### src/rtl/ctrl_pipeline_pkg.sv
// Shared RV32I pipeline types: opcodes, control word, forward-mux encoding,
// stage record and the source-use / forward-select helpers.
package rv32i_types;

  typedef enum logic [6:0] {
    op_lui   = 7'b0110111,
    op_auipc = 7'b0010111,
    op_jal   = 7'b1101111,
    op_jalr  = 7'b1100111,
    op_br    = 7'b1100011,
    op_load  = 7'b0000011,
    op_store = 7'b0100011,
    op_imm   = 7'b0010011,
    op_reg   = 7'b0110011,
    op_csr   = 7'b1110011
  } rv32i_opcode;

  typedef struct packed {
    rv32i_opcode opcode;
    logic [2:0]  funct3;
    logic        valid_inst;
    logic        load_regfile;
    logic        mem_read;
    logic        mem_write;
  } rv32i_control_word;

  typedef enum logic [1:0] {
    fwd_none = 2'd0,
    fwd_mem  = 2'd1,
    fwd_wb   = 2'd2
  } fwdmux_t;

  typedef struct packed {
    rv32i_control_word ctrl;
    logic [4:0]        rd;
    logic [4:0]        rs1;
    logic [4:0]        rs2;
  } stage_t;

  localparam stage_t STAGE_BUBBLE = '0;

  // LUI/AUIPC/JAL carry no rs1; only R-type, stores and branches read rs2.
  function automatic logic uses_rs1(rv32i_opcode opcode, logic valid);
    case (opcode)
      op_jalr, op_br, op_load, op_store, op_imm, op_reg, op_csr: return valid;
      default: return 1'b0;
    endcase
  endfunction

  function automatic logic uses_rs2(rv32i_opcode opcode, logic valid);
    case (opcode)
      op_reg, op_store, op_br: return valid;
      default: return 1'b0;
    endcase
  endfunction

  function automatic fwdmux_t fwd_select(logic [4:0] rs,
                                         logic mem_wr, logic [4:0] mem_rd,
                                         logic wb_wr, logic [4:0] wb_rd);
    if (mem_wr && (mem_rd != 5'd0) && (mem_rd == rs)) return fwd_mem;
    if (wb_wr && (wb_rd != 5'd0) && (wb_rd == rs))    return fwd_wb;
    return fwd_none;
  endfunction

endpackage

### src/rtl/ctrl_pipeline_if.sv
// Pipeline-control bundle: ID-stage inputs and per-stage control outputs.
interface ctrl_pipeline_if;
  import rv32i_types::*;

  rv32i_control_word id_ctrl;
  logic [4:0]        id_rs1, id_rs2, id_rd;
  logic              mem_stall;
  logic              flush;
  rv32i_control_word ex_ctrl, mem_ctrl, wb_ctrl;
  logic [4:0]        ex_rd, mem_rd, wb_rd;
  logic [4:0]        ex_rs1, ex_rs2;
  logic              hazard_stall;
  fwdmux_t           fwd_a_sel, fwd_b_sel;
  logic [31:0]       retired;

  modport master (
    output id_ctrl, id_rs1, id_rs2, id_rd, mem_stall, flush,
    input  ex_ctrl, mem_ctrl, wb_ctrl, ex_rd, mem_rd, wb_rd, ex_rs1, ex_rs2,
    input  hazard_stall, fwd_a_sel, fwd_b_sel, retired
  );

  modport slave (
    input  id_ctrl, id_rs1, id_rs2, id_rd, mem_stall, flush,
    output ex_ctrl, mem_ctrl, wb_ctrl, ex_rd, mem_rd, wb_rd, ex_rs1, ex_rs2,
    output hazard_stall, fwd_a_sel, fwd_b_sel, retired
  );

endinterface

### src/rtl/ctrl_pipeline_hazard_detect.sv
// Load-use hazard detection and EX operand forward selection.
module hazard_detect
  import rv32i_types::*;
(
  input  rv32i_opcode id_opcode_i,
  input  logic        id_valid_i,
  input  logic [4:0]  id_rs1_i,
  input  logic [4:0]  id_rs2_i,
  input  logic        ex_mem_read_i,
  input  logic [4:0]  ex_rd_i,
  input  logic [4:0]  ex_rs1_i,
  input  logic [4:0]  ex_rs2_i,
  input  logic        mem_load_regfile_i,
  input  logic [4:0]  mem_rd_i,
  input  logic        wb_load_regfile_i,
  input  logic [4:0]  wb_rd_i,
  input  logic        flush_i,
  output logic        hazard_stall_o,
  output fwdmux_t     fwd_a_sel_o,
  output fwdmux_t     fwd_b_sel_o
);

  logic rs1_hit, rs2_hit;

  assign rs1_hit = uses_rs1(id_opcode_i, id_valid_i) && (ex_rd_i == id_rs1_i);
  assign rs2_hit = uses_rs2(id_opcode_i, id_valid_i) && (ex_rd_i == id_rs2_i);

  // A redirect kills the ID instruction, so it can never be waiting on a load.
  assign hazard_stall_o = !flush_i && ex_mem_read_i && (ex_rd_i != 5'd0)
                          && (rs1_hit || rs2_hit);

  assign fwd_a_sel_o = fwd_select(ex_rs1_i, mem_load_regfile_i, mem_rd_i,
                                  wb_load_regfile_i, wb_rd_i);
  assign fwd_b_sel_o = fwd_select(ex_rs2_i, mem_load_regfile_i, mem_rd_i,
                                  wb_load_regfile_i, wb_rd_i);

endmodule

### src/rtl/ctrl_pipeline.sv
// EX/MEM/WB control-word stage registers with stall, flush, bubble insertion
// and a retired-instruction counter.
module ctrl_pipeline
  import rv32i_types::*;
(
  input  logic           clk,
  input  logic           rst,
  ctrl_pipeline_if.slave bus
);

  stage_t      ex_q, ex_d, mem_q, mem_d, wb_q, wb_d;
  logic [31:0] retired_q, retired_d;
  logic        hazard_stall;

  hazard_detect u_hazard_detect (
    .id_opcode_i        (bus.id_ctrl.opcode),
    .id_valid_i         (bus.id_ctrl.valid_inst),
    .id_rs1_i           (bus.id_rs1),
    .id_rs2_i           (bus.id_rs2),
    .ex_mem_read_i      (ex_q.ctrl.mem_read),
    .ex_rd_i            (ex_q.rd),
    .ex_rs1_i           (ex_q.rs1),
    .ex_rs2_i           (ex_q.rs2),
    .mem_load_regfile_i (mem_q.ctrl.load_regfile),
    .mem_rd_i           (mem_q.rd),
    .wb_load_regfile_i  (wb_q.ctrl.load_regfile),
    .wb_rd_i            (wb_q.rd),
    .flush_i            (bus.flush),
    .hazard_stall_o     (hazard_stall),
    .fwd_a_sel_o        (bus.fwd_a_sel),
    .fwd_b_sel_o        (bus.fwd_b_sel)
  );

  always_comb begin
    // NOTE: every next-state variable gets its hold value first, so no path
    // through the branches below can infer a latch.
    ex_d      = ex_q;
    mem_d     = mem_q;
    wb_d      = wb_q;
    retired_d = retired_q;
    if (!bus.mem_stall) begin
      // Invalid ID slots enter as clean bubbles so their don't-care fields never leak out.
      if (bus.flush || hazard_stall || !bus.id_ctrl.valid_inst) begin
        ex_d = STAGE_BUBBLE;
      end else begin
        ex_d = '{ctrl: bus.id_ctrl, rd: bus.id_rd, rs1: bus.id_rs1, rs2: bus.id_rs2};
      end
      mem_d = ex_q;
      wb_d  = mem_q;
      if (wb_q.ctrl.valid_inst) retired_d = retired_q + 32'd1;
    end
  end

  // NOTE: non-blocking assignments so every stage samples its pre-edge
  // neighbour and the pipeline shifts by exactly one stage per edge.
  always_ff @(posedge clk) begin
    if (rst) begin
      ex_q      <= STAGE_BUBBLE;
      mem_q     <= STAGE_BUBBLE;
      wb_q      <= STAGE_BUBBLE;
      retired_q <= '0;
    end else begin
      ex_q      <= ex_d;
      mem_q     <= mem_d;
      wb_q      <= wb_d;
      retired_q <= retired_d;
    end
  end

  assign bus.hazard_stall = hazard_stall;
  assign bus.ex_ctrl      = ex_q.ctrl;
  assign bus.mem_ctrl     = mem_q.ctrl;
  assign bus.wb_ctrl      = wb_q.ctrl;
  assign bus.ex_rd        = ex_q.rd;
  assign bus.mem_rd       = mem_q.rd;
  assign bus.wb_rd        = wb_q.rd;
  assign bus.ex_rs1       = ex_q.rs1;
  assign bus.ex_rs2       = ex_q.rs2;
  assign bus.retired      = retired_q;

endmodule
### src/flat_wrapper.sv
// flat-port wrapper written by rule: the top's interface ports become plain ports
module ctrl_pipeline_flat import rv32i_types::*;
  (clk, rst, bus_id_ctrl, bus_id_rs1, bus_id_rs2, bus_id_rd, bus_mem_stall, bus_flush, bus_ex_ctrl, bus_mem_ctrl, bus_wb_ctrl, bus_ex_rd, bus_mem_rd, bus_wb_rd, bus_ex_rs1, bus_ex_rs2, bus_hazard_stall, bus_fwd_a_sel, bus_fwd_b_sel, bus_retired);
  ctrl_pipeline_if bus_i ();
  input  logic clk;
  input  logic rst;
  input wire logic [$bits(bus_i.id_ctrl)-1:0] bus_id_ctrl;
  input wire logic [$bits(bus_i.id_rs1)-1:0] bus_id_rs1;
  input wire logic [$bits(bus_i.id_rs2)-1:0] bus_id_rs2;
  input wire logic [$bits(bus_i.id_rd)-1:0] bus_id_rd;
  input wire logic [$bits(bus_i.mem_stall)-1:0] bus_mem_stall;
  input wire logic [$bits(bus_i.flush)-1:0] bus_flush;
  output wire logic [$bits(bus_i.ex_ctrl)-1:0] bus_ex_ctrl;
  output wire logic [$bits(bus_i.mem_ctrl)-1:0] bus_mem_ctrl;
  output wire logic [$bits(bus_i.wb_ctrl)-1:0] bus_wb_ctrl;
  output wire logic [$bits(bus_i.ex_rd)-1:0] bus_ex_rd;
  output wire logic [$bits(bus_i.mem_rd)-1:0] bus_mem_rd;
  output wire logic [$bits(bus_i.wb_rd)-1:0] bus_wb_rd;
  output wire logic [$bits(bus_i.ex_rs1)-1:0] bus_ex_rs1;
  output wire logic [$bits(bus_i.ex_rs2)-1:0] bus_ex_rs2;
  output wire logic [$bits(bus_i.hazard_stall)-1:0] bus_hazard_stall;
  output wire logic [$bits(bus_i.fwd_a_sel)-1:0] bus_fwd_a_sel;
  output wire logic [$bits(bus_i.fwd_b_sel)-1:0] bus_fwd_b_sel;
  output wire logic [$bits(bus_i.retired)-1:0] bus_retired;
  assign bus_i.id_ctrl = bus_id_ctrl;
  assign bus_i.id_rs1 = bus_id_rs1;
  assign bus_i.id_rs2 = bus_id_rs2;
  assign bus_i.id_rd = bus_id_rd;
  assign bus_i.mem_stall = bus_mem_stall;
  assign bus_i.flush = bus_flush;
  assign bus_ex_ctrl = bus_i.ex_ctrl;
  assign bus_mem_ctrl = bus_i.mem_ctrl;
  assign bus_wb_ctrl = bus_i.wb_ctrl;
  assign bus_ex_rd = bus_i.ex_rd;
  assign bus_mem_rd = bus_i.mem_rd;
  assign bus_wb_rd = bus_i.wb_rd;
  assign bus_ex_rs1 = bus_i.ex_rs1;
  assign bus_ex_rs2 = bus_i.ex_rs2;
  assign bus_hazard_stall = bus_i.hazard_stall;
  assign bus_fwd_a_sel = bus_i.fwd_a_sel;
  assign bus_fwd_b_sel = bus_i.fwd_b_sel;
  assign bus_retired = bus_i.retired;
  ctrl_pipeline u_core (.clk(clk), .rst(rst), .bus(bus_i));
endmodule
### config.mk
export PLATFORM = ihp-sg13g2
export DESIGN_NAME = ctrl_pipeline_flat
export DESIGN_NICKNAME = d
export VERILOG_FILES = /design/src/rtl/ctrl_pipeline_pkg.sv /design/src/rtl/ctrl_pipeline_if.sv /design/src/rtl/ctrl_pipeline_hazard_detect.sv /design/src/rtl/ctrl_pipeline.sv /design/src/flat_wrapper.sv
export SDC_FILE = /design/constraint.sdc
export NUM_CORES = 1
export LEC_CHECK = 0
export BUFFER_PORTS_ARGS = -buffer_cell sg13g2_buf_2
export CAP_MARGIN = 20
export CORE_ASPECT_RATIO = 1.1
export CORE_UTILIZATION = 49
export DETAILED_ROUTE_END_ITERATION = 12
export HOLD_SLACK_MARGIN = 0.05
export PLACE_DENSITY = 0.83
export SYNTH_ARGS = -nofsm -noshare
export SYNTH_HDL_FRONTEND = slang
export SYNTH_SLANG_ARGS = --single-unit
### constraint.sdc
create_clock -name clk -period 1.3 [get_ports clk]
set_input_delay 0.325 -clock clk [delete_from_list [all_inputs] [get_ports clk]]
set_output_delay 0.325 -clock clk [all_outputs]
set_load 0.05 [all_outputs]
==> reports/qor.csv, run 1 <==
stage;metric;value;unit
timing;clock skew;3.91;ps
detailed_routing;# DRC;0;
timing;Final Max Slew Viols;0;
outcome;status;finished, violations left;
critical_path;Crit Path Max Fanout;2;
detailed_routing;Routed Antenna Nets;0;
clock_network;H-tree depth;4;
clock_network;TritonCTS clock tree;done;
flow_run;Max-Cap Viols;0;
worst_hold_path;Worst Hold Class;in -> reg;
floorplan;die span in y;176;microns
detailed_routing;WL/cell;23.7;microns
power_and_ir_drop;maximum vdd drop;7050;uV
critical_path;crit start category;register;
power_and_ir_drop;Power Density;507;mW/mm^2
synth;Synth warnings;1;
timing;final setup fails;5;
global_route;initial antenna violation count;0;
final_layout;area delta synth->final;39.0;%
global_route;grt ovf;0;
timing;RSZ-0062 raised after global routing;yes;
clock_network;# hold bufs at CTS;0;
synth;count of cell types in the netlist;29;
timing;fin crit share;129;%
global_route;Tot GR Track Use;9.64;%
detailed_routing;initial drt markers;235;
timing;Slew headroom;91.4;%
detailed_routing;routed vias;4712;
clock_network;Num CTS Buffers;17;
clock_network;clock latency on the worst-skew pair;340;ps
floorplan;core area;0.0174;sq mm
detailed_routing;drt total wl;21000;microns
detailed_routing;1st-pass router iterations;4;
clock_network;CTS root buf;buf_4;
timing;max-fanout violation count;1;
timing;setup TNS;-1540;ps
floorplan;Starting Density;51.1;%
floorplan;Core Rows;36;
outcome;failing checks;max-fanout violations, negative setup slack;
place;pre-CTS setup slack;-235;ps
critical_path;crit path DAT;1350;ps
floorplan;die area;0.0288;sq mm
final_layout;commonest non-fill, non-tap cell in the layout;buf_2;
detailed_routing;vias per std cell;5.32;
synth;FF+latch count, synth;99;
critical_path;Required @ worst endpoint;980;ps
place;dpl hpwl;16600;microns
place;Final Wtd Congestion;0.550;
final_layout;most frequent cells in the layout;buf_2 (147), nand2_1 (104), buf_1 (99), tiehi (99), dfrbpq_1 (74);
synth;register area share after synthesis;54.7;%
final_layout;NumNets Final;905;
clock_network;Max clock buf depth;2;
clock_network;clock-pin slew on the worst setup and hold paths;40;ps
critical_path;crit end category;output port;
timing;worst slew pin tran;215;ps
floorplan;Ports;137;
timing;Hold Fails Final Rpt;0;
global_route;first-pass GRT wire length;31300;microns
synth;syn_area_per_cell;16.9;sq um
critical_path;Crit Path Category;reg -> out;
timing;final critical-path required period;1680;ps
final_layout;post-layout util;70.9;%
global_route;number of global-route vias before repair;4662;
clock_network;Clock Sinks;99;
floorplan;die width;163;microns
final_layout;diode count;0;
global_route;pin count of the biggest net entering global routing;17;
timing;final setup margin;-378;ps
power_and_ir_drop;Leak Pwr;395;nW
floorplan;Tap Cells;0;
final_layout;share of cells above drive strength 1;25.1;%
synth;Gate Count Post-Synth;526;
timing;Peak Freq;596;MHz
synth;mapped cell area;0.00887;sq mm
place;port bufs;136;
-- stage by stage --
stage	hold slack, ps	cells	area, sq um	total power, W
2_1_floorplan	278	624	9690	0.00441
3_3_place_gp	289	832	11500	0.00454
3_5_place_dp	294	832	11500	0.00455
4_1_cts	139	866	12100	0.00629
5_1_grt	136	885	12300	0.00644
6_report	159	885	12300	0.00625
-- per-layer routing --
metal | up-vias | track usage [%] | wire length [microns]
Metal2 | 2116 | 25.8 | 11600
Metal1 | 2437 | - | -
Metal4 | 2 | 0.0157 | 827
Metal3 | 157 | 14.0 | 8530
Metal5 | - | 0 | 21
-- where the power goes --
part	switching, W	internal [W]
Sequential	0.0000206	0.00416
Clock	0.000757	0.000976
Combinational	0.000207	0.000132
-- registers in the layout, summed over array words and instances (netlist names) --
register,cells
u_core.bus.mem_rd,5
u_core.bus.ex_rs2,5
u_core.bus.wb_ctrl,14
u_core.bus.mem_ctrl,14
u_core.bus.wb_rd,5
u_core.bus.retired,32
u_core.bus.ex_rd,5
u_core.bus.ex_ctrl,14
u_core.bus.ex_rs1,5
-- repair_timing --
| item | 4_1_cts | 5_1_grt |
|---|---|---|
| pin swaps | 10 | 26 |
| resized for setup | 12 | 20 |
| setup endpoints to repair | 28 | 47 |
| setup buffers | 3 | 20 |
-- critical path, cell delays in order, from the launching register on --
cell	delay [ps]
dfrbpq_2	190
or4_1	210
o21ai_1	160
buf_1	120
nor4_2	60
nor4_2	140
buf_8	130
-- worst paths after layout --
check | start | end | slack, ps | cells after the start
worst max-delay path | u_core.bus.mem_rd[2]$_SDFFE_PP0N_ | bus_fwd_a_sel[1] | -380 | 6
worst min-delay path | bus_id_ctrl[6] | u_core.bus.ex_ctrl[6]$_SDFFE_PP0N_ | 160 | 3
worst max register to register | u_core.bus.retired[18]$_SDFFE_PP0P_ | u_core.bus.retired[23]$_SDFFE_PP0P_ | 30 | 7
worst min register to register | u_core.bus.wb_ctrl[6]$_SDFFE_PP0N_ | u_core.bus.wb_ctrl[6]$_SDFFE_PP0N_ | 300 | 2
-- cells in the mapped netlist (all sizes together) --
library cell / n / area, sq um
or3: 10 / 127
or2: 1 / 9.07
dfrbpq: 99 / 4850
a21oi: 50 / 454
xor2: 37 / 537
nand2: 104 / 755
o21ai: 40 / 363
tiehi: 1 / 7.26
nor4: 8 / 120
buf: 36 / 307
nand2b: 39 / 354
and3: 1 / 12.7
nand4: 14 / 152
nand3b: 3 / 38.1
and2: 3 / 27.2
nand3: 13 / 118
nor3: 4 / 43.5
inv: 10 / 54.4
a221oi: 2 / 29.0
or4: 4 / 58.1
xnor2: 14 / 203
a22oi: 1 / 10.8
nor2b: 5 / 45.4
nor2: 27 / 196
-- area by class of cell --
| type | count | area, sq um |
|---|---|---|
| sequential | 99 | 4900 |
| inverter | 10 | 54.4 |
| fill | 802 | 5050 |
| timing repair buffer | 265 | 2460 |
| clock buffer | 19 | 406 |
| clock inverter | 13 | 70.8 |
| multi-input combinational | 380 | 3720 |
| tie | 99 | 719 |
-- cell families (layout without fill, tap and decap cells) --
| family | after synthesis | after routing | synth area share, % |
|---|---|---|---|
| buf+inv | 46 | 307 | 4.07 |
| xor+xnor | 51 | 51 | 8.35 |
| compound gates | 93 | 93 | 9.65 |
| other cells | 1 | 99 | 0.0818 |
| flops | 99 | 99 | 54.7 |
| simple gates | 236 | 236 | 23.2 |
(Power assumes the default switching activity.)
==> run 2, diff against run 1 <==
--- a/config.mk
+++ b/config.mk
@@ -7,11 +7,13 @@
 export LEC_CHECK = 0
 export BUFFER_PORTS_ARGS = -buffer_cell sg13g2_buf_2
 export CAP_MARGIN = 20
+export CELL_PAD_IN_SITES_DETAIL_PLACEMENT = 1
+export CELL_PAD_IN_SITES_GLOBAL_PLACEMENT = 1
 export CORE_ASPECT_RATIO = 1.1
-export CORE_UTILIZATION = 49
+export CORE_UTILIZATION = 38
 export DETAILED_ROUTE_END_ITERATION = 12
 export HOLD_SLACK_MARGIN = 0.05
-export PLACE_DENSITY = 0.83
+export PLACE_DENSITY = 0.82
 export SYNTH_ARGS = -nofsm -noshare
 export SYNTH_HDL_FRONTEND = slang
 export SYNTH_SLANG_ARGS = --single-unit
==> constraint.sdc (replaced) <==
create_clock -name clk -period 1.3 [get_ports clk]
set_input_delay 0.065 -clock clk [delete_from_list [all_inputs] [get_ports clk]]
set_output_delay 0.065 -clock clk [all_outputs]
set_load 0.05 [all_outputs]
==> run 2 against run 1 <==
  * The flow still finishes with violations (max-fanout violations, negative setup slack)
  * Clock skew about the same
  * Final area up 5.3%
  * Maximum frequency up 13%
  * Critical endpoint is now bus_fwd_b_sel[1]
  * Final cell count down 0.23%
  * Core utilization down 15 points
  * Sequential cell count unchanged
  * Clock-buffer cell count unchanged
  * Global-route usage down 0.40 points
  * Non-clock buffer count down 2
  * First-iteration DRC count up 23%
==> reports/qor.csv, run 2 (synthesized netlist as in run 1, its figures left out) <==
stage;metric;value;unit;change
timing;max-fanout violation count;1;;unchanged
clock_network;Max clock buf depth;2;;unchanged
timing;Peak Freq;672;MHz;was 596 MHz
clock_network;TritonCTS clock tree;done;;unchanged
global_route;initial antenna violation count;0;;unchanged
timing;Final Max Slew Viols;0;;unchanged
timing;worst slew pin tran;391;ps;was 215 ps
final_layout;post-layout util;56.4;%;was 70.9%
timing;RSZ-0062 raised after global routing;yes;;unchanged
final_layout;most frequent cells in the layout;buf_2 (142), nand2_1 (104), tiehi (99);;was buf_2 (147), nand2_1 (104), buf_1 (99), tiehi (99), dfrbpq_1 (74)
clock_network;Num CTS Buffers;17;;unchanged
final_layout;max reg flops;32;;unchanged
global_route;Tot GR Track Use;9.25;%;was 9.64%
power_and_ir_drop;Power Density;571;mW/mm^2;was 507 mW/mm^2
power_and_ir_drop;Clock power frac;38.3;%;was 27.7%
critical_path;Most common cell on crit path;nor4_2;;unchanged
global_route;grt ovf;0;;unchanged
critical_path;slowest CP cell;or4_1;;unchanged
critical_path;Crit Path Max Fanout;3;;was 2
detailed_routing;1st-pass router iterations;4;;unchanged
power_and_ir_drop;Internal;0.00621;W;was 0.00527 W
power_and_ir_drop;Comb pwr share;5.1;%;was 5.4%
place;dpl hpwl;16900;microns;was 16,600 microns
critical_path;crit start category;register;;unchanged
critical_path;r2r setup slk;-90;ps;was 30 ps
final_layout;commonest non-fill, non-tap cell in the layout;buf_2;;unchanged
final_layout;NumNets Final;903;;was 905
place;port bufs;136;;unchanged
critical_path;Worst setup endpoint;bus_fwd_b_sel[1];;was bus_fwd_a_sel[1]
power_and_ir_drop;Net Sw Frac;16.1;%;was 15.7%
critical_path;Crit Path Category;reg -> out;;unchanged
floorplan;Ports;137;;unchanged
detailed_routing;initial drt markers;290;;was 235
final_layout;share of cells above drive strength 1;25.0;%;was 25.1%
critical_path;crit end category;output port;;unchanged
place;pre-CTS setup slack;-45.5;ps;was -235 ps
critical_path;R2R Path Start;u_core.bus.ex_rd[4]$_SDFFE_PP0N_;;was u_core.bus.retired[18]$_SDFFE_PP0P_
power_and_ir_drop;Switching Power;0.00119;W;was 0.000984 W
clock_network;clock-pin slew on the worst setup and hold paths;30;ps;was 40 ps
timing;final setup margin;-188;ps;was -378 ps
clock_network;CTS root buf;buf_8;;was buf_4
floorplan;Core Rows;42;;was 36
clock_network;Clock Sinks;99;;unchanged
power_and_ir_drop;Pwr Total;0.00741;W;was 0.00625 W
floorplan;die width;181;microns;was 163 microns
global_route;pin count of the biggest net entering global routing;17;;unchanged
floorplan;die span in y;195;microns;was 176 microns
flow_run;Max-Cap Viols;0;;unchanged
power_and_ir_drop;maximum vdd drop;17000;uV;was 7050 uV
critical_path;Crit. Startpoint;u_core.bus.mem_rd[2]$_SDFFE_PP0N_;;unchanged
detailed_routing;WL/cell;28.2;microns;was 23.7 microns
critical_path;top cell family by delay on the critical path;simple AND/OR/NAND/NOR gates;;unchanged
worst_hold_path;Worst Hold Class;in -> reg;;unchanged
detailed_routing;Routed Antenna Nets;0;;unchanged
final_layout;diode count;0;;unchanged
global_route;first-pass GRT wire length;37200;microns;was 31,300 microns
critical_path;Required @ worst endpoint;1240;ps;was 980 ps
detailed_routing;routed vias;4783;;was 4,712
detailed_routing;drt total wl;24900;microns;was 21,000 microns
outcome;failing checks;max-fanout violations, negative setup slack;;unchanged
critical_path;Crit Reg-Reg Endpoint;u_core.bus.ex_ctrl[5]$_SDFFE_PP0N_;;was u_core.bus.retired[23]$_SDFFE_PP0P_
floorplan;Tap Cells;0;;unchanged
final_layout;area delta synth->final;46.3;%;was 39.0%
timing;setup TNS;-2270;ps;was -1540 ps
timing;fin crit share;114;%;was 129%
outcome;status;finished, violations left;;unchanged
critical_path;crit path DAT;1420;ps;was 1350 ps
detailed_routing;vias per std cell;5.42;;was 5.32
timing;final critical-path required period;1490;ps;was 1680 ps
critical_path;Worst path max stage delay;210;ps;about the same
floorplan;die area;0.0353;sq mm;was 0.0288 sq mm
clock_network;clock latency on the worst-skew pair;290;ps;was 340 ps
final_layout;Fill cells;1573;;was 802
timing;clock skew;4.41;ps;was 3.91 ps
timing;final setup fails;27;;was 5
power_and_ir_drop;power share of the sequential group;56.6;%;was 66.9%
floorplan;Starting Density;38.5;%;was 51.1%
critical_path;sequence of cells on the critical path;or4_1 > o21ai_1 > buf_1 > nor4_2 > nor4_2 > buf_8;;unchanged
place;Final Wtd Congestion;0.584;;was 0.550
detailed_routing;# DRC;0;;unchanged
global_route;number of global-route vias before repair;4984;;was 4,662
clock_network;H-tree depth;4;;unchanged
critical_path;depth of the worst register-to-register path;9;;was 7
timing;Slew headroom;84.4;%;was 91.4%
floorplan;core area;0.0230;sq mm;was 0.0174 sq mm
critical_path;critical path depth;6;;unchanged
critical_path;worst path buffer plus inverter count;2;;unchanged
timing;Hold Fails Final Rpt;0;;unchanged
power_and_ir_drop;Leak Pwr;621;nW;was 395 nW
## run 2: worst min-delay path, delay by kind of cell
| family | cells | cell delay, ps |
|---|---|---|
| and+or+nand+nor | 1 | 50 |
| AOI/OAI and AO/OA | 1 | 50 |
| buffers and inverters | 2 | 190 |
## run 2: what timing repair did
item                                   4_1_cts  5_1_grt
endpoints found under the hold margin       28        0
hold buffers                                29        0
setup endpoints to repair                   29       46
pin swaps                                    8       19
gates resized for setup                     20       22
setup buffers                               25       18
## run 2: worst min path at each step
| stage | slack, ps | cells past startpoint | start | to |
|---|---|---|---|---|
| 6_report | 100 | 4 | bus_mem_stall | u_core.bus.wb_ctrl[3]$_SDFFE_PP0N_ |
| 2_1_floorplan | 170 | 2 | bus_id_ctrl[0] | u_core.bus.ex_ctrl[0]$_SDFFE_PP0N_ |
| 3_5_place_dp | 240 | 3 | bus_id_ctrl[4] | u_core.bus.ex_ctrl[4]$_SDFFE_PP0N_ |
| 3_3_place_gp | 240 | 3 | bus_id_rd[4] | u_core.bus.ex_rd[4]$_SDFFE_PP0N_ |
| 5_1_grt | 120 | 4 | bus_mem_stall | u_core.bus.wb_ctrl[3]$_SDFFE_PP0N_ |
| 4_1_cts | 90 | 4 | bus_mem_stall | u_core.bus.wb_ctrl[3]$_SDFFE_PP0N_ |
## run 2: cell type report
type	instances	area, sq um	area share (%)
Clock inverter	13	70.8	0.545
Tie cell	99	719	5.53
Inverter	10	54.4	0.419
Sequential cell	99	4900	37.8
Multi-Input combinational cell	380	3730	28.7
Timing Repair Buffer	263	2740	21.1
Clock buffer	19	764	5.88
## run 2: stage by stage
stage	std cells	instance area [sq um]	hold WS, ps
after global placement	784	11100	238
after floorplan	624	9680	170
after global routing	883	13000	121
final	883	13000	98.5
after CTS	869	12700	88.9
after detailed placement	784	11100	242
## run 2: routing by layer
layer / wire [microns] / vias up / part of all wire (%) / track usage (%)
Metal2: 14200 / 2229 / 57 / 25.6
Metal5: 0 / - / 0 / 0
Metal1: - / 2435 / - / -
Metal4: 1050 / 0 / 4.2 / 0.494
Metal3: 9650 / 119 / 39 / 12.5
## run 2: power by group through the flow
stage	Combinational [W]	Sequential, W	Clock, W
after CTS	0.000355	0.00419	0.00291
after detailed placement	0.000295	0.00423	0
after floorplan	0.000141	0.00427	0
final	0.000380	0.00419	0.00284
after global routing	0.000409	0.00419	0.00302
after global placement	0.000290	0.00423	0
==> run 3, diff against run 2 <==
--- a/config.mk
+++ b/config.mk
@@ -10,10 +10,12 @@
 export CELL_PAD_IN_SITES_DETAIL_PLACEMENT = 1
 export CELL_PAD_IN_SITES_GLOBAL_PLACEMENT = 1
 export CORE_ASPECT_RATIO = 1.1
+export CORE_MARGIN = 25
 export CORE_UTILIZATION = 38
 export DETAILED_ROUTE_END_ITERATION = 12
 export HOLD_SLACK_MARGIN = 0.05
 export PLACE_DENSITY = 0.82
+export REMOVE_ABC_BUFFERS = 1
 export SYNTH_ARGS = -nofsm -noshare
 export SYNTH_HDL_FRONTEND = slang
 export SYNTH_SLANG_ARGS = --single-unit
==> run 3 against run 2 <==
  * Sequential cell count did not move
  * Setup slack got worse by 120 ps
  * Clock skew grew 2.4 ps
  * The flow still finishes with violations (max-fanout violations, negative setup slack)
  * Via count grew 0.10%
  * Sequential share of layout area about the same
==> reports/qor.csv, run 3 (synthesized netlist as in run 1, its figures left out) <==
stage;metric;value;unit;change
clock_network;H-tree depth;4;;unchanged
final_layout;NumNets Final;906;;was 903
floorplan;Starting Density;38.5;%;unchanged
critical_path;crit start category;register;;unchanged
detailed_routing;WL/cell;29.1;microns;was 28.2 microns
timing;final critical-path required period;1610;ps;was 1490 ps
floorplan;core area;0.0230;sq mm;unchanged
flow_run;Max-Cap Viols;0;;unchanged
power_and_ir_drop;Comb pwr share;5.2;%;was 5.1%
detailed_routing;vias per std cell;5.42;;about the same
timing;final setup fails;32;;was 27
global_route;grt ovf;0;;unchanged
clock_network;Num CTS Buffers;17;;unchanged
place;Final Wtd Congestion;0.547;;was 0.584
clock_network;Clock Sinks;99;;unchanged
worst_hold_path;Worst Hold Class;in -> reg;;unchanged
timing;Min Hold Slack;173;ps;was 98.5 ps
floorplan;die span in y;210;microns;was 195 microns
floorplan;Ports;137;;unchanged
power_and_ir_drop;Power Density;573;mW/mm^2;was 571 mW/mm^2
clock_network;clock latency on the worst-skew pair;300;ps;was 290 ps
global_route;number of global-route vias before repair;4974;;was 4,984
power_and_ir_drop;Internal;0.00620;W;was 0.00621 W
timing;Slew headroom;91.0;%;was 84.4%
final_layout;max reg flops;32;;unchanged
detailed_routing;drt total wl;25700;microns;was 24,900 microns
timing;Peak Freq;621;MHz;was 672 MHz
floorplan;Tap Cells;0;;unchanged
timing;Hold Fails Final Rpt;0;;unchanged
detailed_routing;1st-pass router iterations;4;;unchanged
critical_path;Required @ worst endpoint;1460;ps;was 1240 ps
timing;clock skew;6.82;ps;was 4.41 ps
power_and_ir_drop;Pwr Total;0.00741;W;about the same
global_route;pin count of the biggest net entering global routing;17;;unchanged
detailed_routing;# DRC;0;;unchanged
power_and_ir_drop;Net Sw Frac;16.3;%;was 16.1%
timing;Final Max Slew Viols;0;;unchanged
final_layout;most frequent cells in the layout;buf_2 (143), nand2_1 (104), tiehi (99);;was buf_2 (142), nand2_1 (104), tiehi (99)
outcome;failing checks;max-fanout violations, negative setup slack;;unchanged
timing;setup TNS;-5000;ps;was -2270 ps
timing;max-fanout violation count;1;;unchanged
clock_network;TritonCTS clock tree;done;;unchanged
final_layout;share of cells above drive strength 1;23.3;%;was 25.0%
floorplan;Core Rows;42;;unchanged
floorplan;die width;196;microns;was 181 microns
power_and_ir_drop;Clock power frac;38.2;%;was 38.3%
critical_path;Crit Path Category;reg -> reg;;was reg -> out
final_layout;area delta synth->final;45.9;%;was 46.3%
timing;fin crit share;124;%;was 114%
critical_path;crit end category;register;;was output port
power_and_ir_drop;Leak Pwr;622;nW;was 621 nW
clock_network;clock-pin slew on the worst setup and hold paths;30;ps;about the same
clock_network;Max clock buf depth;2;;unchanged
power_and_ir_drop;maximum vdd drop;10400;uV;was 17,000 uV
power_and_ir_drop;Switching Power;0.00121;W;was 0.00119 W
timing;RSZ-0062 raised after global routing;yes;;unchanged
detailed_routing;initial drt markers;271;;was 290
timing;worst slew pin tran;226;ps;was 391 ps
critical_path;Crit Path Max Fanout;7;;was 3
place;port bufs;136;;unchanged
critical_path;crit path DAT;1780;ps;was 1420 ps
global_route;initial antenna violation count;0;;unchanged
place;dpl hpwl;18800;microns;was 16,900 microns
detailed_routing;Routed Antenna Nets;0;;unchanged
timing;final setup margin;-311;ps;was -188 ps
detailed_routing;routed vias;4788;;was 4,783
power_and_ir_drop;power share of the sequential group;56.5;%;was 56.6%
clock_network;CTS root buf;buf_8;;unchanged
global_route;Tot GR Track Use;8.06;%;was 9.25%
outcome;status;finished, violations left;;unchanged
final_layout;diode count;0;;unchanged
floorplan;die area;0.0411;sq mm;was 0.0353 sq mm
final_layout;commonest non-fill, non-tap cell in the layout;buf_2;;unchanged
global_route;first-pass GRT wire length;37700;microns;was 37,200 microns
==> run 3: cell types whose count changed in the layout (fill, tap and decap cells not counted), sizes merged <==
cell         delta
dlygate4sd3     +1
==> run 3: repair_timing <==
item	in CTS	in global routing
setup buffers	8	10
endpoints found under the setup margin	9	41
pin swaps	18	16
endpoints found under the hold margin	32	0
resized for setup	32	22
hold buffers	30	0
==> run 3: power by group through the flow <==
stage                     Sequential (W)  Clock, W  Combinational [W]
after floorplan                  0.00427         0           0.000100
after global placement           0.00422         0           0.000300
after detailed placement         0.00422         0           0.000305
after CTS                        0.00419   0.00289           0.000364
after global routing             0.00419   0.00300           0.000418
final                            0.00419   0.00283           0.000388
==> run 3: final timing paths <==
path                                       start                              endpoint  slack (ps)  depth (start not counted)
max             u_core.bus.ex_rd[2]$_SDFFE_PP0N_     u_core.bus.ex_rs2[3]$_SDFFE_PP0N_        -310                          8
min                                bus_mem_stall  u_core.bus.mem_ctrl[12]$_SDFFE_PP0N_         170                          4
max reg2reg     u_core.bus.ex_rd[2]$_SDFFE_PP0N_     u_core.bus.ex_rs2[3]$_SDFFE_PP0N_        -310                          8
min reg2reg  u_core.bus.wb_ctrl[10]$_SDFFE_PP0N_   u_core.bus.wb_ctrl[10]$_SDFFE_PP0N_         300                          2
==> run 3: area by class of cell <==
cell class	count	area, sq um
Fill cell	1568	10100
Sequential cell	99	4880
Multi-Input combinational cell	380	3710
Timing Repair Buffer	266	2750
Clock buffer	17	749
Tie cell	99	719
Clock inverter	13	70.8
Inverter	10	54.4
==> run 3: layer usage <==
| metal | global-route usage [%] | vias up | wire length (microns) |
|---|---|---|---|
| Metal5 | 0 | - | 0 |
| Metal4 | 0.287 | 0 | 503 |
| Metal3 | 12.1 | 100 | 10800 |
| Metal2 | 20.8 | 2253 | 14500 |
| Metal1 | - | 2435 | - |
==> run 3: critical path: stages (launching register included) <==
cell	delay, ps
dfrbpq_2	210
xor2_1	130
nor3_1	160
nand4_1	170
a221oi_1	250
buf_4	180
buf_16	80
buf_1	180
o21ai_1	130
==> run 3: stage by stage <==
stage / std cells / area [sq um] / utilization, % / setup WS (ps)
after floorplan: 588 / 9280 / - / -1200
after global routing: 884 / 12900 / 56.2 / -370
after global placement: 806 / 11200 / 48.5 / 82.8
after CTS: 874 / 12700 / 55.3 / -126
final: 884 / 12900 / 56.2 / -311
after detailed placement: 806 / 11200 / 48.5 / 3.03
